[src/rtl/mips_pkg.sv]
// Shared MIPS pipeline definitions: word width, reset/bubble constants, fetch FSM states.
// Latency: n/a (types and constants only).
// Backpressure: n/a.
package mips_pkg;

  localparam int WORD_W = 32;

  // PC value loaded on reset and the word placed into IF/ID for a bubble.
  localparam logic [WORD_W-1:0] RESET_PC  = 32'h0000_0000;
  localparam logic [WORD_W-1:0] NOP_INSTR = 32'h0000_0000;

  // Fetch FSM: RUN = IF/ID holds a fetched instruction, STALL = IF/ID frozen,
  // REDIRECT = IF/ID holds a bubble after a branch/jump redirect.
  typedef enum logic [1:0] {
    RUN      = 2'd0,
    STALL    = 2'd1,
    REDIRECT = 2'd2
  } fetch_state_t;

  // Which path the next PC was taken from this cycle.
  typedef enum logic [1:0] {
    SEL_SEQ    = 2'd0,
    SEL_HOLD   = 2'd1,
    SEL_BRANCH = 2'd2,
    SEL_JUMP   = 2'd3
  } pc_sel_t;

  // Force a byte address onto a word boundary.
  function automatic logic [WORD_W-1:0] align_word(input logic [WORD_W-1:0] addr);
    return {addr[WORD_W-1:2], 2'b00};
  endfunction

endpackage

[src/rtl/pc_next_mux.sv]
// Next-PC selector: branch > jump > stall-hold > sequential, with target alignment.
// Latency: purely combinational, zero cycles.
// Backpressure: stall selects the hold path unless a redirect overrides it.
//
// Ports:
//   pc, pc4_hi        current PC and upper nibble of IF/ID PC+4 (jump region)
//   branch_target     EX-computed branch destination (may be misaligned)
//   jump_index        instr[25:0] of the jump sitting in ID
//   pc_src, jump, if_id_valid, stall   redirect / hold requests
//   pc_next, pc_plus4 selected next PC and the sequential PC
//   sel               which path was selected
//   misaligned        a taken branch carried a non-word-aligned target
module pc_next_mux
  import mips_pkg::*;
(
  input  logic [WORD_W-1:0] pc,
  input  logic [3:0]        pc4_hi,
  input  logic [WORD_W-1:0] branch_target,
  input  logic [25:0]       jump_index,
  input  logic              pc_src,
  input  logic              jump,
  input  logic              if_id_valid,
  input  logic              stall,
  output logic [WORD_W-1:0] pc_next,
  output logic [WORD_W-1:0] pc_plus4,
  output pc_sel_t           sel,
  output logic              misaligned
);

  always_comb begin
    // Wraps modulo 2^32 with no flag.
    pc_plus4   = pc + 32'd4;
    misaligned = pc_src && (branch_target[1:0] != 2'b00);
    sel        = SEL_SEQ;
    pc_next    = pc_plus4;

    if (pc_src) begin
      sel     = SEL_BRANCH;
      pc_next = align_word(branch_target);
    end else if (jump && if_id_valid) begin
      // A jump decoded from a bubble is not a real jump, so it needs a valid IF/ID.
      sel     = SEL_JUMP;
      pc_next = {pc4_hi, jump_index, 2'b00};
    end else if (stall) begin
      sel     = SEL_HOLD;
      pc_next = pc;
    end
  end

endmodule

[src/rtl/pc_fetch_stage.sv]
// MIPS instruction-fetch stage: PC register, next-PC selection and IF/ID register.
// Latency: instruction at pc appears on if_id_* one cycle later; redirect costs one bubble.
// Backpressure: stall freezes pc and IF/ID; pc_src/jump redirects override stall.
//
// Ports:
//   clock, reset_n            rising-edge clock, async active-low reset
//   pc_src, branch_target     taken-branch redirect from EX
//   jump, jump_index          J-type redirect from ID
//   stall                     hazard-unit hold request
//   instr_in                  combinational instruction memory data at pc
//   pc                        instruction memory address (the PC register)
//   if_id_instr/pc4/valid     IF/ID pipeline register
//   flush                     one-cycle pulse after a redirect edge
//   fetch_count               valid instructions loaded into IF/ID (wraps)
//   addr_error                sticky: a misaligned redirect target was seen
module pc_fetch_stage
  import mips_pkg::*;
(
  input  logic              clock,
  input  logic              reset_n,
  input  logic              pc_src,
  input  logic [WORD_W-1:0] branch_target,
  input  logic              jump,
  input  logic [25:0]       jump_index,
  input  logic              stall,
  input  logic [WORD_W-1:0] instr_in,
  output logic [WORD_W-1:0] pc,
  output logic [WORD_W-1:0] if_id_instr,
  output logic [WORD_W-1:0] if_id_pc4,
  output logic              if_id_valid,
  output logic              flush,
  output logic [WORD_W-1:0] fetch_count,
  output logic              addr_error
);

  logic [WORD_W-1:0] pc_next;
  logic [WORD_W-1:0] pc_plus4;
  pc_sel_t           sel;
  logic              misaligned;
  fetch_state_t      state_q;
  fetch_state_t      state_d;

  pc_next_mux u_pc_next_mux (
    .pc            (pc),
    .pc4_hi        (if_id_pc4[31:28]),
    .branch_target (branch_target),
    .jump_index    (jump_index),
    .pc_src        (pc_src),
    .jump          (jump),
    .if_id_valid   (if_id_valid),
    .stall         (stall),
    .pc_next       (pc_next),
    .pc_plus4      (pc_plus4),
    .sel           (sel),
    .misaligned    (misaligned)
  );

  // FSM state register.
  always_ff @(posedge clock or negedge reset_n) begin
    if (!reset_n) begin
      state_q <= RUN;
    end else begin
      state_q <= state_d;
    end
  end

  // Next state follows the selected path; no state ever blocks a redirect.
  always_comb begin
    state_d = RUN;
    case (sel)
      SEL_BRANCH, SEL_JUMP: state_d = REDIRECT;
      SEL_HOLD:             state_d = STALL;
      default:              state_d = RUN;
    endcase
  end

  // REDIRECT lasts exactly the bubble cycle, so flush is a straight decode of
  // the state flop and drops on the next edge even if stall is asserted.
  assign flush = (state_q == REDIRECT);

  // PC and IF/ID datapath.
  always_ff @(posedge clock or negedge reset_n) begin
    if (!reset_n) begin
      pc          <= RESET_PC;
      if_id_instr <= NOP_INSTR;
      if_id_pc4   <= '0;
      if_id_valid <= 1'b0;
      fetch_count <= '0;
      addr_error  <= 1'b0;
    end else begin
      pc <= pc_next;
      case (sel)
        SEL_SEQ: begin
          if_id_instr <= instr_in;
          if_id_pc4   <= pc_plus4;
          if_id_valid <= 1'b1;
          fetch_count <= fetch_count + 32'd1;
        end
        SEL_BRANCH, SEL_JUMP: begin
          if_id_instr <= NOP_INSTR;
          if_id_pc4   <= '0;
          if_id_valid <= 1'b0;
        end
        default: begin
          // Hold: IF/ID frozen.
        end
      endcase
      if (misaligned) begin
        addr_error <= 1'b1;
      end
    end
  end

endmodule

[config.mk]
export PLATFORM = asap7
export DESIGN_NAME = pc_fetch_stage
export DESIGN_NICKNAME = d
export VERILOG_FILES = /design/src/rtl/mips_pkg.sv /design/src/rtl/pc_next_mux.sv /design/src/rtl/pc_fetch_stage.sv
export SDC_FILE = /design/constraint.sdc
export NUM_CORES = 1
export LEC_CHECK = 0
export ABC_AREA = 1
export BUFFER_PORTS_ARGS = -buffer_cell BUFx2_ASAP7_75t_R
export CORE_MARGIN = 2
export CORE_UTILIZATION = 40
export CORNER = TC
export DETAILED_ROUTE_END_ITERATION = 12
export PLACE_DENSITY = 0.61
export REMOVE_ABC_BUFFERS = 1
export SETUP_SLACK_MARGIN = 30.0
export SLEW_MARGIN = 20
export SYNTH_ARGS = -nofsm -noshare
export SYNTH_HDL_FRONTEND = slang
export SYNTH_SLANG_ARGS = --single-unit
[constraint.sdc]
# times in ps, capacitances in fF
create_clock -name clock -period 459 [get_ports clock]
set_input_delay 22.95 -clock clock [delete_from_list [all_inputs] [get_ports clock]]
set_output_delay 22.95 -clock clock [all_outputs]
set_load 1 [all_outputs]
After elaboration in Yosys (flattened, before gate mapping)
Cells that the tools add are included.
{"block": "op_classes", "add_sub_neg": 2, "eq_ne": 5, "n_mux": 10, "reduce_logical": 6}
{"operator": "case mux 32 bit (2 select lines)", "count": 2}
{"operator": "two-way mux 32 bit", "count": 3}
{"operator": "adder 32 x 1 -> 32 bit, second input constant", "count": 1}
{"operator": "adder 32 x 3 -> 32 bit, second input constant", "count": 1}
{"operator": "== test 2 bit, second input constant", "count": 3}
{"operator": "two-way mux 2 bit", "count": 2}
{"operator": "case mux 2 bit (2 select lines)", "count": 1}
{"operator": "nonzero test 2 bit", "count": 2}
{"operator": "!= test 3 x 2 -> 1 bit, second input constant", "count": 1}
{"operator": "== test 2 x 1 -> 1 bit, second input constant", "count": 1}
{"operator": "logical AND 1 bit", "count": 2}
{"operator": "logical NOT 2 bit", "count": 1}
{"operator": "case mux 1 bit (2 select lines)", "count": 1}
{"operator": "OR reduction 2 bit", "count": 1}
{"operator": "two-way mux 1 bit", "count": 1}
{"block": "totals", "reg_bits": 132, "output_inout_bits": 131, "elab_cells": 30}

Logic depth before layout (Yosys ltp)
Gate-level depths: netlist (run 1).
{"block": "depth", "depth_word": 6, "ltp_mapped": 8}

Cells and area by module
A second synthesis (run 1) with hierarchy kept.
{"block": "unflattened", "hier_cells": 871, "hier_area_um2": 119.396}
{"mod": "pc_fetch_stage", "n_inst": 1, "cells_per_inst": 510, "area_per_inst_um2": 83.500, "seq_area_each_um2": 50.039}
{"mod": "pc_next_mux", "n_inst": 1, "cells_per_inst": 361, "area_per_inst_um2": 35.896, "seq_area_each_um2": 0.000}

Worst setup path before layout (run 1)
OpenSTA, ideal clock, no wires.
{"block": "synth_timing", "path_type": "register -> register", "from": "register pc[2]", "to": "register if_id_pc4[21]", "setup_time_ps": 28.4, "arrival_ps": 267.5, "t_required_ps": 430.6, "path_slack_ps": 163.1, "path_stages_with_launch": 9, "path_buffers": 0, "period_less_slack_ps": 295.9, "path_cell_list": "DFFASRHQNx1 NOR2x1 NAND2x1 NOR2x1 NAND2x1 INVx1 NAND2x1 NAND3x1 OAI21x1"}
{"block": "synth_between", "elab_chain_len": 2}
{"item": "start: declaration", "line_no": "pc_fetch_stage.sv:27", "rtl": "output logic [WORD_W-1:0] pc,"}
{"item": "start signal: assignment", "line_no": "pc_fetch_stage.sv:91", "rtl": "pc <= pc_next;"}
{"item": "adder 32 x 3 -> 32 bit", "line_no": "pc_next_mux.sv:32", "rtl": "pc_plus4 = pc + 32'd4;"}
{"item": "case mux 32 bit (2 select lines)", "line_no": "pc_fetch_stage.sv:92", "rtl": "case (sel)"}
{"item": "end signal: assignment", "line_no": "pc_fetch_stage.sv:95", "rtl": "if_id_pc4 <= pc_plus4;"}
{"item": "end: declaration", "line_no": "pc_fetch_stage.sv:29", "rtl": "output logic [WORD_W-1:0] if_id_pc4,"}
Every way passes these cells.
A chain may end at the register's enable or synchronous reset.

Worst setup path in the final report (run 1)
{"block": "layout_timing", "from": "register if_id_valid", "to": "register pc[26]"}
{"block": "layout_between", "elab_chain_len": 3}
{"item": "start: declaration", "line_no": "pc_fetch_stage.sv:30", "rtl": "output logic if_id_valid,"}
{"item": "start signal: assignment", "line_no": "pc_fetch_stage.sv:87", "rtl": "if_id_valid <= 1'b0;"}
{"item": "start signal: assignment", "line_no": "pc_fetch_stage.sv:96", "rtl": "if_id_valid <= 1'b1;"}
{"item": "start signal: assignment", "line_no": "pc_fetch_stage.sv:102", "rtl": "if_id_valid <= 1'b0;"}
{"item": "logical AND 1 bit *", "line_no": "pc_next_mux.sv:40", "rtl": "end else if (jump && if_id_valid) begin"}
{"item": "two-way mux 32 bit", "line_no": "pc_next_mux.sv:40"}
{"item": "two-way mux 32 bit", "line_no": "pc_next_mux.sv:37", "rtl": "if (pc_src) begin"}
Every way passes the cells marked *; elsewhere a longest branch is shown, timed or not.

==> results of run 1 <==
sequential cells by signal, indices dropped and copies added (netlist names):
register / flops
if_id_valid: 1
state_q: 2
if_id_instr: 32
if_id_pc4: 30
pc: 30
fetch_count: 32
addr_error: 1
placed cells by master (no fill, tap or decap), types with 2 or more instances in the layout:
cell type,Yosys,layout
OR2x2,6,6
AOI21x1,28,28
DFFASRHQNx1,128,128
NOR3x1,4,4
BUFx24,0,2
BUFx4,0,2
OAI21x1,33,33
INVx6,0,2
AOI221x1,28,28
AND4x1,3,3
TIELOx1,1,4
OAI22x1,5,5
AOI22x1,12,12
INVx1,145,144
NOR2x1,76,76
BUFx10,0,18
AO21x1,5,5
AO31x2,3,3
NAND3x1,19,19
INVx3,1,5
OA21x2,2,2
NAND2x1,80,80
AND3x1,28,28
BUFx6f,0,4
BUFx2,33,464
XOR2x2,31,31
AND2x2,23,23
AO22x1,43,43
INVx4,0,2
BUFx3,0,6
TIEHIx1,1,128
through the flow:
step / cells / total power [uW] / util (%)
2_1_floorplan: 841 / 478 / -
3_3_place_gp: 1192 / 567 / 49.9
3_5_place_dp: 1192 / 568 / 49.9
4_1_cts: 1465 / 953 / 58.5
5_1_grt: 1468 / 982 / 58.8
6_report: 1468 / 947 / 58.8
layer usage:
metal | track usage, % | vias up | share of wire, %
M5 | 2.54 | 0 | 5.4
M1 | - | 3454 | -
M4 | 4.19 | 144 | 10
M3 | 17.3 | 483 | 48
M6 | 0 | 0 | 0
M2 | 17.4 | 4856 | 36
M7 | 0 | - | 0
path summary, 6_finish.rpt:
kind | from | slack, ps | cells after the start | end
min | branch_target[17] | 2 | 5 | pc[17]
min reg2reg | if_id_pc4[3] | 56 | 1 | if_id_pc4[3]
max reg2reg | if_id_valid | 103 | 8 | pc[26]
max in group asynchronous | reset_n | 358 | 6 | if_id_instr[22]
max | if_id_valid | 103 | 8 | pc[26]
min in group asynchronous | reset_n | 4 | 5 | fetch_count[11]
cell families after synthesis:
group	synth area share, %
and+or+nand+nor	21.3
AOI/OAI and AO/OA	20.9
other	0.0809
xor gates and xnor gates	4.75
DFF	44.9
buffers and inverters	8.16
power breakdown:
part	internal, uW	switching (uW)	total [uW]
sequential	285	36.7	322
combinational	138	147	285
clock	193	147	340
total	616	330	947
cell type report:
type	count	area share (%)
flip-flops and latches	128	31.1
clock inverters	10	0.720
tie cells	132	3.70
multi-input cells	435	32.5
inverters	146	4.12
clock buffers	22	2.63
repair buffers	475	22.9
well taps	120	2.24
critical path, delay by kind of cell, from the launching register on:
| family | cells | cell delay, ps |
|---|---|---|
| buf+inv | 4 | 160 |
| compound gates | 3 | 62 |
| simple gates | 1 | 37 |
| flops | 1 | 62 |
timing repair:
action                    4_1_cts  5_1_grt
hold endpoints to repair      149       45
hold buffers                  241        1
gates resized for setup         0        0
==> results.tsv, run 1 <==
stage	metric	value	unit
yosys	syn_avg_cell_area	0.145	sq um
global_route	grt_max_degree	81	
global_route	overflow	0	
cells_and_area	antenna_cells	0	
timing	tns	0	ps
timing	hold_slack	1.99	ps
place	gp_congestion	0.558	
clock_network	htree_levels	4	
critical_path	cpPeakStageDelay	72	ps
yosys	yosys_warnings	1	
die	dieArea	418	sq um
critical_path	arrival	422	ps
die	core_area	265	sq um
yosys	synth_ff_type	DFFASRHQNx1	
cells_and_area	area_growth_syn_to_layout	44.2	%
yosys	synth_cell_types	30	
status	status	finished clean	
timing	worst_slack	103	ps
cells_and_area	n_fill_cell	1493	
clock_network	clk_latency	85	ps
cells_and_area	multi_input_area	50.7	sq um
die	chipWidth	20.4	um
timing	fmax	2.81	GHz
timing	setup_viol	0	
clock_network	clockBufferDepth	2	
power_and_ir_drop	power_density	6070	mW/mm^2
critical_path	cp_max_fo	38	
critical_path	crit_type	register to register	
die	row_count	60	
yosys	synth_area	108	sq um
routing	wl_m4	309	um
routing	drt-total-wl	2.95	mm
routing	ant_nets	0	
cells_and_area	final_layout_size_suffix_gt1_share	42.9	%
cells_and_area	design_area	156	sq um
critical_path	cp-start-kind	register	
global_route	grt_pass1_wl	4.51	mm
cells_and_area	register_area	48.5	sq um
clock_network	cts_tree	done	
place	io_buffer_count	221	
routing	via_per_inst	6.09	
clock_network	post-cts-setup-buffers	0	
routing	vias	8937	
critical_path	crit_path_end_kind	register	
yosys	ys_seq_area_share	44.9	%
place	place_area	132	sq um
worst_hold_path	hold_path.class	input pin to register	
global_route	grt_use_total	8.48	%
routing	wl_m2	1.06	mm
global_route	first_global_vias	8549	
routing	drt_iter0_drc	216	
yosys	synth_top_area_share	44.9	%
yosys	synth.most_common_cell	INVx1	
die	dieHeight	20.4	um
timing	report.final.slew_viol_count	0	
timing	hold_viol_final	0	
clock_network	clock-root-buffer	BUFx4	
cells_and_area	nets	1430	
run	cap_violations	0	
routing	first_pass_iters	4	
routing	drc	0	
clock_network	path_clk_slew	15	ps
routing	dr_wl_m3	1.43	mm
power_and_ir_drop	cellLeakagePower	0.109	uW
timing	skew	5.96	ps
timing	min_period	356	ps
routing	wl_per_cell	2.01	um
yosys	async_flop_share	100	%
yosys	synth-seq-cells	128	
timing	tightest_slew	141	ps
yosys	synthCells	744	
timing	rsz0062_at_grt	false	
critical_path	required	524	ps
die	start_util	40.8	%
place	hpwl	2.17	mm
power_and_ir_drop	ir_worst_vdd	2460	uV
critical_path	crit_chain	INVx3 > AOI21x1 > NAND2x1 > INVx2 > BUFx3 > OAI21x1 > OAI21x1 > BUFx2	
place	dp_slack	117	ps
clock_network	cts_buffers	17	
critical_path	worst_path_most_repeated_cell	OAI21x1	
timing	max_slew_margin	55.9	%
yosys	netlist_top_cells_area	DFFASRHQNx1 (45%), NAND2x1 (6.5%), NOR2x1 (6.1%)	
yosys	synth_common_cells	INVx1 (145), DFFASRHQNx1 (128), NAND2x1 (80)	
timing	period_share	77.6	%
die	io_pins	226	
yosys	yosysTopAreaCell	DFFASRHQNx1	
clock_network	cts.sinks	128	
critical_path	crit_slowest_cell	INVx2	
Power figures use the tool's default switching activity.
==> run 2: changes to the inputs <==
PLACE_DENSITY = 0.64   (was 0.61)
clock period = 290 ps   (was 459 ps; I/O delays follow)
==> run 2 against run 1 <==
Worst hold slack improved by 2.9 ps. Critical path depth decreased by 1. Combinational power increased by 84%. Clock-buffer cell count decreased by 2. Via count increased by 11%. Critical path type unchanged. Largest cell class unchanged. Largest power group is now combinational logic.
==> results.tsv, run 2 (synthesis results as in run 1) <==
stage	metric	value	unit	change
status	status	finished clean		unchanged
critical_path	critical_path.top_delay_family	simple AND/OR/NAND/NOR gates		was buffers and inverters
timing	max_slew_margin	64.6	%	was 55.9%
routing	drt-total-wl	3.32	mm	was 2.95 mm
worst_hold_path	hold_path.class	input pin to register		unchanged
global_route	grt_max_degree	48		was 81
cells_and_area	antenna_cells	0		unchanged
global_route	first_global_vias	9007		was 8549
place	gp_congestion	0.559		was 0.558
cells_and_area	largestRegisters	fetch_count (32), if_id_instr (32)		unchanged
routing	drt_iter0_drc	254		was 216
cells_and_area	final_common_cell	BUFx2		unchanged
die	dieHeight	20.4	um	unchanged
critical_path	cpPeakStageDelay	62	ps	was 72 ps
timing	fmax	3.77	GHz	was 2.81 GHz
place	hpwl	2.24	mm	was 2.17 mm
routing	via_per_inst	6.15		was 6.09
timing	skew	5.49	ps	was 5.96 ps
routing	ant_nets	0		unchanged
die	start_util	40.8	%	unchanged
timing	setup_viol	0		unchanged
routing	wl_m2	1.14	mm	was 1.06 mm
routing	wl_per_cell	2.07	um	was 2.01 um
clock_network	clk_latency	84	ps	was 85 ps
clock_network	clock-root-buffer	BUFx4		unchanged
routing	vias	9878		was 8937
die	chipWidth	20.4	um	unchanged
cells_and_area	final_layout_size_suffix_gt1_share	49.9	%	was 42.9%
die	dieArea	418	sq um	unchanged
place	io_buffer_count	221		unchanged
timing	rsz0062_at_grt	true		was false
die	io_pins	226		unchanged
global_route	grt_use_total	9.03	%	was 8.48%
critical_path	crit_slowest_cell	DFFASRHQNx1		was INVx2
power_and_ir_drop	cellLeakagePower	0.126	uW	was 0.109 uW
power_and_ir_drop	ir_worst_vdd	3550	uV	was 2460 uV
cells_and_area	nets	1567		was 1430
power_and_ir_drop	power_density	9080	mW/mm^2	was 6070 mW/mm^2
clock_network	cts_buffers	17		unchanged
clock_network	cts.sinks	128		unchanged
critical_path	path_buf_inv	1		was 4
critical_path	cp_max_fo	5		was 38
timing	period_share	91.5	%	was 77.6%
critical_path	crit_chain	INVx3 > AOI21x1 > NAND2x2 > NOR2x2 > AND3x2 > NAND2x1 > XOR2x2		was INVx3 > AOI21x1 > NAND2x1 > INVx2 > BUFx3 > OAI21x1 > OAI21x1 > BUFx2
timing	report.final.slew_viol_count	0		unchanged
routing	first_pass_iters	4		unchanged
run	cap_violations	0		unchanged
die	row_count	60		unchanged
routing	dr_wl_m3	1.59	mm	was 1.43 mm
routing	drc	0		unchanged
routing	wl_m4	391	um	was 309 um
critical_path	crit_type	register to register		unchanged
critical_path	r2r_setup_slack	25	ps	was 103 ps
cells_and_area	final_core_util	63.8	%	was 58.8%
clock_network	clockBufferDepth	2		unchanged
critical_path	required	355	ps	was 524 ps
die	core_area	265	sq um	unchanged
cells_and_area	layout_common_cells	BUFx2 (529), INVx1 (142), DFFASRHQNx1 (128), TIEHIx1 (128), NAND2x1 (71)		was BUFx2 (464), INVx1 (144), DFFASRHQNx1 (128), TIEHIx1 (128), NAND2x1 (80)
critical_path	arrival	330	ps	was 422 ps
power_and_ir_drop	power	1530	uW	was 947 uW
timing	min_period	265	ps	was 356 ps
global_route	overflow	0		unchanged
critical_path	cp-start-kind	register		unchanged
timing	hold_viol_final	0		unchanged
timing	tightest_slew	113	ps	was 141 ps
clock_network	htree_levels	4		unchanged
critical_path	crit_path_end_kind	register		unchanged
cells_and_area	area_growth_syn_to_layout	56.3	%	was 44.2%
clock_network	cts_tree	done		unchanged
global_route	grt_pass1_wl	4.79	mm	was 4.51 mm
clock_network	path_clk_slew	17	ps	was 15 ps
[run 2: changes by cell type in the layout (fill, tap and decap cells not counted), moves of 9 or more]
cell and delta:
NAND2x1 -9, BUFx3 +59, BUFx2 +65, NOR2x2 +9, BUFx6f +9, NAND2x2 +9
NOR2x1 -9
[run 2: worst register-to-register path, delay by kind of cell, from the launching register on]
family / cells / stage delay [ps]
AO/OA/AOI/OAI: 1 / 29
XOR/XNOR: 1 / 34
buffers and inverters: 1 / 11
flip-flops: 1 / 62
AND/OR/NAND/NOR: 4 / 112
[run 2: metrics by stage]
stage / setup TNS [ps] / setup WS (ps) / area (sq um) / hold slack (ps) / cells
floorplan: -28777 / -285 / 111 / -6.66 / 841
CTS: 0 / 25.6 / 161 / -23.8 / 1522
finish: 0 / 24.7 / 169 / 4.92 / 1605
global placement: 0 / 11.6 / 136 / 37.7 / 1227
global route: 0 / 17.4 / 169 / 1.89 / 1605
detailed placement: 0 / 7.67 / 136 / 37.2 / 1227
[run 2: layout make-up]
class	count	area, sq um
fillers	1351	96.1
multi-input cells	435	52.3
flip-flops and latches	128	48.5
repair buffers	612	47.4
inverters	146	6.52
tie cells	132	5.77
clock buffers	20	3.72
well taps	120	3.50
clock inverters	12	1.22
[run 2: where the power goes]
| part | leakage, uW | total, uW | switching, uW | internal [uW] |
|---|---|---|---|---|
| clock network | 0.00664 | 513 | 233 | 280 |
| logic | 0.0991 | 524 | 265 | 259 |
| registers | 0.0208 | 496 | 45.4 | 451 |
| total | 0.126 | 1530 | 544 | 990 |
[run 2: final timing paths]
| check | start | endpoint | cells past startpoint |
|---|---|---|---|
| setup / recovery | if_id_valid | fetch_count[15] | 7 |
| hold / removal | jump_index[19] | pc[21] | 6 |
| setup reg to reg | if_id_valid | fetch_count[15] | 7 |
| hold reg to reg | if_id_pc4[16] | if_id_pc4[16] | 1 |
| max in group asynchronous | reset_n | if_id_pc4[6] | 7 |
| min in group asynchronous | reset_n | if_id_pc4[12] | 5 |
[run 2: timing repair]
action                                 CTS  global route
setup buffers                            9            27
resized for setup                       15            31
setup endpoints to repair               84            83
endpoints found under the hold margin  110            28
pin swaps                               10            36
gates cloned                             0             1
hold buffers                           254            53
[run 2: per-layer routing]
metal	vias to the layer above	GRT usage (%)	part of all wire [%]
M7	-	0	0
M6	0	0	0
M5	4	3.23	5.8
M4	144	4.03	12
M3	642	18.0	48
M2	5363	19.1	34
M1	3725	-	-
